<file path="config.mk">
export PLATFORM = ihp-sg13g2
export DESIGN_NAME = alu_flat
export DESIGN_NICKNAME = d
export VERILOG_FILES = /design/src/rtl/alu_pkg.sv /design/src/rtl/alu_if.sv /design/src/rtl/alu_core.sv /design/src/rtl/alu.sv /design/src/flat_wrapper.sv
export SDC_FILE = /design/constraint.sdc
export NUM_CORES = 1
export LEC_CHECK = 0
export BUFFER_PORTS_ARGS = -buffer_cell sg13g2_buf_2
export CORE_MARGIN = 20
export CORE_UTILIZATION = 31
export CTS_CLUSTER_SIZE = 6
export DETAILED_ROUTE_END_ITERATION = 8
export GPL_TIMING_DRIVEN = 0
export PLACE_DENSITY_LB_ADDON = 0.08
export SYNTH_ARGS = -nofsm -noshare
export SYNTH_HDL_FRONTEND = slang
export SYNTH_SLANG_ARGS = --single-unit
</file>
<file path="constraint.sdc">
create_clock -name clk -period 2.75 [get_ports clk]
set_input_delay 0.275 -clock clk [delete_from_list [all_inputs] [get_ports clk]]
set_output_delay 0.275 -clock clk [all_outputs]
set_load 0.03 [all_outputs]
</file>
<file path="src/rtl/alu_pkg.sv">
// Opcode encodings shared by the ALU datapath, its interface and the top level.
package alu_pkg;

    localparam logic [2:0] OP_ADD = 3'b000;
    localparam logic [2:0] OP_SUB = 3'b001;
    localparam logic [2:0] OP_AND = 3'b010;
    localparam logic [2:0] OP_OR  = 3'b011;
    localparam logic [2:0] OP_XOR = 3'b100;
    localparam logic [2:0] OP_SHL = 3'b101;
    localparam logic [2:0] OP_SHR = 3'b110;
    localparam logic [2:0] OP_NOT = 3'b111;

    typedef enum logic [2:0] {
        AluAdd = OP_ADD,
        AluSub = OP_SUB,
        AluAnd = OP_AND,
        AluOr  = OP_OR,
        AluXor = OP_XOR,
        AluShl = OP_SHL,
        AluShr = OP_SHR,
        AluNot = OP_NOT
    } alu_op_t;

endpackage

</file>
<file path="src/rtl/alu_if.sv">
// Operand/opcode/enable bundle in, registered result and flags out.
interface alu_if #(
    parameter int unsigned N = 8
);
    logic         en;
    logic [N-1:0] A;
    logic [N-1:0] B;
    logic [2:0]   op_code;
    logic [N-1:0] result_out;
    logic         flag_carry;
    logic         flag_zero;

    modport master (
        output en, A, B, op_code,
        input  result_out, flag_carry, flag_zero
    );

    modport slave (
        input  en, A, B, op_code,
        output result_out, flag_carry, flag_zero
    );
endinterface

</file>
<file path="src/rtl/alu_core.sv">
// Purely combinational ALU datapath: opcode decode, (N+1)-bit add/sub and shifts with carry-out.
module alu_core
    import alu_pkg::*;
#(
    parameter int unsigned N = 8
) (
    input  logic [N-1:0] A,
    input  logic [N-1:0] B,
    input  logic [2:0]   op,
    output logic [N-1:0] res,
    output logic         carry
);

    localparam int unsigned SW = (N > 1) ? $clog2(N) : 1;

    logic [SW-1:0] shamt;
    logic [N:0]    sum_ext;
    logic [N:0]    diff_ext;
    logic [N:0]    shl_ext;
    logic [N:0]    shr_ext;

    assign shamt    = B[SW-1:0];
    assign sum_ext  = {1'b0, A} + {1'b0, B};
    // Bit N of the extended difference is set exactly when A < B.
    assign diff_ext = {1'b0, A} - {1'b0, B};
    // Extra bit above/below A catches the last bit shifted out; it stays 0 for a zero shift.
    assign shl_ext  = {1'b0, A} << shamt;
    assign shr_ext  = {A, 1'b0} >> shamt;

    always_comb begin
        res   = '0;
        carry = 1'b0;
        unique case (op)
            OP_ADD: {carry, res} = sum_ext;
            OP_SUB: {carry, res} = diff_ext;
            OP_AND: res = A & B;
            OP_OR:  res = A | B;
            OP_XOR: res = A ^ B;
            OP_SHL: {carry, res} = shl_ext;
            OP_SHR: {res, carry} = shr_ext;
            OP_NOT: res = ~A;
            default: begin
                res   = '0;
                carry = 1'b0;
            end
        endcase
    end

endmodule

</file>
<file path="src/rtl/alu.sv">
// Registered ALU: core datapath plus enabled output register with synchronous active-low reset.
module alu
    import alu_pkg::*;
#(
    parameter int unsigned N = 8
) (
    input logic clk,
    input logic rst_n,
    alu_if.slave bus
);

    logic [N-1:0] core_res;
    logic         core_carry;
    logic         core_zero;

    alu_core #(
        .N (N)
    ) u_core (
        .A     (bus.A),
        .B     (bus.B),
        .op    (bus.op_code),
        .res   (core_res),
        .carry (core_carry)
    );

    assign core_zero = (core_res == '0);

    always_ff @(posedge clk) begin
        if (!rst_n) begin
            bus.result_out <= '0;
            bus.flag_carry <= 1'b0;
            bus.flag_zero  <= 1'b0;
        end else if (bus.en) begin
            bus.result_out <= core_res;
            bus.flag_carry <= core_carry;
            bus.flag_zero  <= core_zero;
        end
    end

endmodule

</file>
<file path="src/flat_wrapper.sv">
// flat-port wrapper written by rule: the top's interface ports become plain ports
module alu_flat import alu_pkg::*;
#(
    parameter int unsigned N = 8
)
  (clk, rst_n, bus_en, bus_A, bus_B, bus_op_code, bus_result_out, bus_flag_carry, bus_flag_zero);
  alu_if #(.N(N)) bus_i ();
  input logic clk;
  input logic rst_n;
  input wire logic [$bits(bus_i.en)-1:0] bus_en;
  input wire logic [$bits(bus_i.A)-1:0] bus_A;
  input wire logic [$bits(bus_i.B)-1:0] bus_B;
  input wire logic [$bits(bus_i.op_code)-1:0] bus_op_code;
  output wire logic [$bits(bus_i.result_out)-1:0] bus_result_out;
  output wire logic [$bits(bus_i.flag_carry)-1:0] bus_flag_carry;
  output wire logic [$bits(bus_i.flag_zero)-1:0] bus_flag_zero;
  assign bus_i.en = bus_en;
  assign bus_i.A = bus_A;
  assign bus_i.B = bus_B;
  assign bus_i.op_code = bus_op_code;
  assign bus_result_out = bus_i.result_out;
  assign bus_flag_carry = bus_i.flag_carry;
  assign bus_flag_zero = bus_i.flag_zero;
  alu #(.N(N)) u_core (.clk(clk), .rst_n(rst_n), .bus(bus_i));
endmodule
</file>
==> flow_metrics.tcl, run 1 <==
set metrics [dict create \
    whs_ns 0.284 \
    grt_max_degree 9 \
    ys_ff_latch 10 \
    drv_fanout 0 \
    min_to "u_core.bus.result_out[6]" \
    wl_um 11700 \
    antenna_cells 0 \
    clkPwrFrac_pct 13.5 \
    p_comb_share_pct 47.6 \
    clockRootBuffer "buf_4" \
    layout-drive-gt1-share_pct 8.17 \
    firstDrtPassIters 4 \
    cts_buffer_depth 2 \
    slew_violations 0 \
    hold_path_class "input port to flop" \
    routabilityCongestion 0.495 \
    floorplan.initialDensity_pct 32.0 \
    grtUsageTotal_pct 6.84 \
    setup_ws_ns 0.438 \
    clock_sinks 10 \
    synthMuxAreaShare_pct 8.06 \
    path_delay_family "buffers and inverters" \
    r2r_slack_ns 2.25 \
    synth_top_area_share_pct 12.5 \
    status "complete, no violations" \
    p_int_w 0.000350 \
    first_iter_violations 177 \
    p_leak_nw 499 \
    postCtsHoldBufs 0 \
    max_stage_delay_ns 0.27 \
    layout_common_cells "49 x buf_1, 38 x nor2_1, 38 x o21ai_1" \
    maxSlewHeadroom_pct 86.8 \
    yosys_warnings 1 \
    grt_pass1_wl_um 18500 \
    syn_area_um2 3920 \
    rows 29 \
    fill_cells 869 \
    hold_path_startpoint "rst_n" \
    metal4_length_um 626 \
    rsz0062_at_grt "no" \
    final_nets 440 \
    io_buffers 20 \
    path_buf_inv 6 \
    wl_per_cell_um 28.2 \
    cts_setup_buffers 0 \
    antenna_found_initial 0 \
    synth_comb_area_leader "simple AND/OR/NAND/NOR gates" \
    timing.rr.end "u_core.bus.result_out[3]" \
    hold_viol 0 \
    period_minus_slack_ns 2.31 \
    yosys.area_share.simple_pct 37.8 \
    post-dp-hpwl_um 9940 \
    period_share_pct 84.1 \
    area_growth_pct 12.4 \
    cpMostUsedCell "buf_1" \
    vdd_drop_max_mv 1.95 \
    via_per_inst 6.57 \
    ant_nets 0 \
    core_um2 12300 \
    seqPwrFrac_pct 38.9 \
    worstSetupStartpointType "input port" \
    grt.overflow.total 0 \
    grt_pass1_vias 2847 \
    num_vias 2735 \
    critPathRequiredTime_ns 2.80 \
    power.net_switching_w 0.000194 \
    crit_path_end_kind "flop" \
    crit_fanout 8 \
    setup_viol 0 \
    cts_tree "built" \
    yosys.area.top_type "dfrbpq_1" \
    crit_chain "buf_8 > buf_1 > buf_4 > buf_1 > buf_2 > buf_1 > mux4_1 > a22oi_1 > nand3_1 > nor3_1 > and4_1 > and4_1 > a21o_1" \
    synth-main-ff-cell "dfrbpq_1" \
    ys_seq_area_share_pct 12.5 \
    cap_viol_max_count 0 \
    whs_path_depth 3 \
    rr_worst_depth 3 \
    final_core_util_pct 35.9 \
    tap_cells 0 \
    dp_slack_ns 0.255 \
    dieArea_um2 23200 \
    route.detailed.drc 0 \
    p_sw_share_pct 35.6 \
    io_pins 32 \
    fin_cells 416 \
    place_inst 413 \
    fin_skew_ns 0 \
    synth_compound_area_share_pct 28.3 \
    synth_area_leaders "dfrbpq_1 13%, o21ai_1 8.8%, a21oi_1 7.9%, nor2_1 7.0%, nand2_1 5.7%" \
    ys_types 35 \
    clk_pin_slew_ns 0.04 \
    critPathKind "input port to flop" \
    critPathArrivalTime_ns 2.37 \
    cts_resized 0 \
    wl_metal3_um 5270 \
    critical-path-slowest-cell "mux4_1" \
    die_x_um 152 \
    die_y_um 152 \
    synth_cells 357 \
    synth_xor_area_share_pct 4.08 \
    routedLengthmetal2_um 5810 \
    setup_tns_ns 0 \
    fmax_mhz 433 \
    worst_pin_slew_ns 0.330 \
    htreeDepth 1 \
    rr_startpoint "u_core.bus.result_out[3]" \
    syn_avg_cell_area_um2 11.0 \
    powerDensity_nw_per_um2 124 \
    highest-signal-layer "Metal5" \
    clk_latency_ns 0.17 \
    mostFrequentLayoutCell "buf_1" \
    cts_made_buffers 3 \
]
-- metal layers --
| metal | track usage, % | up-vias |
|---|---|---|
| Metal1 | - | 1394 |
| Metal2 | 16.4 | 1253 |
| Metal3 | 11.3 | 86 |
| Metal4 | 0.354 | 2 |
| Metal5 | 0 | - |
-- logic make-up (layout without fill, tap and decap cells) --
family,count (synthesis),after routing
AND/OR/NAND/NOR,167,167
AO/OA/AOI/OAI,108,108
buffers and inverters,47,97
multiplexers,13,13
XOR/XNOR,11,11
flip-flops,10,10
other,1,10
-- per-stage QoR --
step | total power [W] | area [µm²]
5_1_grt | 0.000585 | 4400
6_report | 0.000545 | 4400
2_1_floorplan | 0.000394 | 3980
3_5_place_dp | 0.000472 | 4360
3_3_place_gp | 0.000464 | 4160
4_1_cts | 0.000546 | 4400
-- sequential cells by signal (all words and copies together) (netlist names) --
name,flops
u_core.bus.result_out,8
u_core.bus.flag_zero,1
u_core.bus.flag_carry,1
-- power groups by stage --
stage / combinational (W) / sequential (W) / clock (W)
finish: 0.000259 / 0.000212 / 0.0000733
global route: 0.000288 / 0.000213 / 0.0000844
CTS: 0.000259 / 0.000212 / 0.0000755
detailed placement: 0.000258 / 0.000215 / 0
global placement: 0.000249 / 0.000215 / 0
floorplan: 0.000170 / 0.000225 / 0
-- area by class of cell --
class                   instances  area (µm²)  area share, %
multi-input cells             299        3060           69.6
inverters                      18        99.8           2.27
plain buffers                  29         258           5.85
flip-flops and latches         10         490           11.1
clock buffers                   3        43.5          0.989
repair buffers                 47         377           8.57
tie cells                      10        72.6           1.65
-- tightest hold or removal path, stage by stage --
cell and delay [ns]:
buf_1 0.08, o21ai_1 0.04, a21oi_1 0.03
-- cells in the mapped netlist (all sizes together) (10+ instances only) --
master	instances
inv	18
dfrbpq	10
nand3	14
a221oi	13
nor3	17
o21ai	38
nor2	38
a21oi	34
nand2	31
and2	12
a22oi	15
nand2b	14
buf	29
-- worst max path at each step --
stage,startpoint,to,slack (ns),depth (start not counted)
final,bus_B[0],u_core.bus.flag_zero,0.44,13
after global routing,bus_B[0],u_core.bus.flag_zero,0.28,13
after CTS,bus_B[0],u_core.bus.flag_zero,0.43,13
after detailed placement,bus_B[0],u_core.bus.flag_zero,0.25,13
after global placement,bus_B[2],u_core.bus.flag_zero,0.63,10
after floorplan,bus_B[0],u_core.bus.flag_zero,1.14,10
Note: power is estimated with default switching activity, not from simulation.
==> run 2, diff against run 1 <==
clock period = 1.89 ns   (was 2.75 ns; I/O delays follow)
==> run 2 against run 1 <==
Sequential share of layout area shrank 0.34 points. Non-clock buffer count is 10 higher. Global-route usage barely moved. Final area up 3.1%. Core utilization increased by 1.1 points. Final cell count grew 2.4%. Critical path type unchanged.
==> flow_metrics.tcl, run 2 (same netlist as run 1, synthesis figures left out) <==
set metrics [dict create \
    postCtsHoldBufs 0 \
    cts_buffer_depth 2 \
    clockRootBuffer "buf_4" \
    post-dp-hpwl_um 9940 \
    p_leak_nw 491 \
    rows 29 \
    crit_fanout 8 \
    period_share_pct 94.6 \
    clock_sinks 10 \
    num_vias 2776 \
    fmax_mhz 559 \
    tap_cells 0 \
    setup_ws_ns 0.101 \
    route.detailed.drc 0 \
    crit_path_end_kind "flop" \
    final_area_um2 4540 \
    grt.overflow.total 0 \
    maxSlewHeadroom_pct 86.1 \
    largest_reg_flops 8 \
    wl_um 11800 \
    layout-drive-gt1-share_pct 11.5 \
    setup_tns_ns 0 \
    vdd_drop_max_mv 2.82 \
    mostFrequentLayoutCell "buf_1" \
    cts_made_buffers 3 \
    cts_tree "built" \
    grt_pass1_vias 2860 \
    area_growth_pct 15.9 \
    io_buffers 20 \
    critPathKind "input port to flop" \
    slew_violations 0 \
    clk_pin_slew_ns 0.04 \
    status "complete, no violations" \
    antenna_cells 0 \
    drv_fanout 0 \
    fill_cells 868 \
    wl_per_cell_um 27.8 \
    hold_path_class "input port to flop" \
    cap_viol_max_count 0 \
    critical-path-slowest-cell "and4_1" \
    setup_viol 0 \
    period_minus_slack_ns 1.79 \
    io_pins 32 \
    layout_common_cells "48 x buf_1, 38 x nor2_1, 38 x o21ai_1" \
    max_stage_delay_ns 0.19 \
    grtUsageTotal_pct 6.84 \
    critPathRequiredTime_ns 1.94 \
    crit_chain "buf_8 > buf_4 > buf_4 > buf_4 > buf_2 > buf_4 > mux4_1 > a22oi_1 > nand4_1 > buf_2 > nor4_2 > and4_1 > and4_1 > a21o_1" \
    critPathArrivalTime_ns 1.84 \
    dieArea_um2 23200 \
    path_buf_inv 7 \
    dp_slack_ns -0.519 \
    die_x_um 152 \
    register_area_um2 490 \
    floorplan.initialDensity_pct 32.0 \
    fin_skew_ns 0 \
    path_delay_family "buffers and inverters" \
    htreeDepth 1 \
    ant_nets 0 \
    grt_max_degree 9 \
    die_y_um 152 \
    placed_area_um2 4360 \
    powerDensity_nw_per_um2 179 \
    final_nets 450 \
    grt_pass1_wl_um 18500 \
    clk_latency_ns 0.17 \
    firstDrtPassIters 4 \
    largestRegisters "u_core.bus.result_out (8), u_core.bus.flag_carry (1), u_core.bus.flag_zero (1)" \
    hold_viol 0 \
    antenna_found_initial 0 \
    worstSetupStartpointType "input port" \
    top_register "u_core.bus.result_out" \
    routabilityCongestion 0.495 \
    worst_pin_slew_ns 0.349 \
    multi_input_area_um2 3090 \
    cpMostUsedCell "buf_4" \
    core_um2 12300 \
    first_iter_violations 148 \
    via_per_inst 6.52 \
]
[run 2: changes by cell type in the layout (fill, tap and decap cells not counted), moves of 2 or more]
cell,previous run,this run
buf_2,24,32
nor3_1,16,14
nor3_2,1,3
buf_4,4,7
[run 2: final timing paths]
kind / startpoint / to / slack [ns] / cells past startpoint
worst max-delay path: bus_B[0] / u_core.bus.flag_zero / 0.10 / 14
worst min-delay path: rst_n / u_core.bus.result_out[6] / 0.20 / 3
worst max register to register: u_core.bus.result_out[3] / u_core.bus.result_out[3] / 1.39 / 3
worst min register to register: u_core.bus.result_out[6] / u_core.bus.result_out[6] / 0.32 / 2
[run 2: timing repair]
| action | in CTS | in global routing |
|---|---|---|
| setup endpoints to repair | 4 | 2 |
| setup buffers | 3 | 7 |
| pin swaps | 2 | 6 |
| resized for setup | 5 | 9 |
[run 2: power by group]
group | switching, W | internal, W | total [W]
Sequential | 0.00000448 | 0.000305 | 0.000309
Combinational | 0.000237 | 0.000161 | 0.000398
Clock | 0.0000476 | 0.0000583 | 0.000106
Total | 0.000289 | 0.000524 | 0.000813
[run 2: tightest hold or removal path, stage by stage]
cell and delay (ns):
buf_1 0.08, o21ai_1 0.04, a21oi_1 0.03
[run 2: layout make-up]
cell class / instances / area share, %
buffer: 29 / 5.67
clock buffer: 3 / 0.959
inverter: 18 / 2.20
multi-input combinational: 299 / 68.1
sequential: 10 / 10.8
tie: 10 / 1.60
timing repair buffer: 57 / 10.7
[run 2: metal layers]
layer | global-route usage, % | wire [µm]
Metal5 | 0 | 1
Metal3 | 11.3 | 5360
Metal4 | 0.315 | 548
Metal2 | 16.4 | 5930
[run 2: metrics by stage]
step | hold slack [ns] | std cells | util [%] | power, W
after detailed placement | 0.316 | 413 | 35.6 | 0.000687
after global placement | 0.314 | 386 | 34.0 | 0.000675
final | 0.199 | 426 | 37.0 | 0.000813
after CTS | 0.195 | 419 | 36.3 | 0.000802
after global routing | 0.197 | 426 | 37.0 | 0.000870
after floorplan | 0.381 | 366 | - | 0.000574
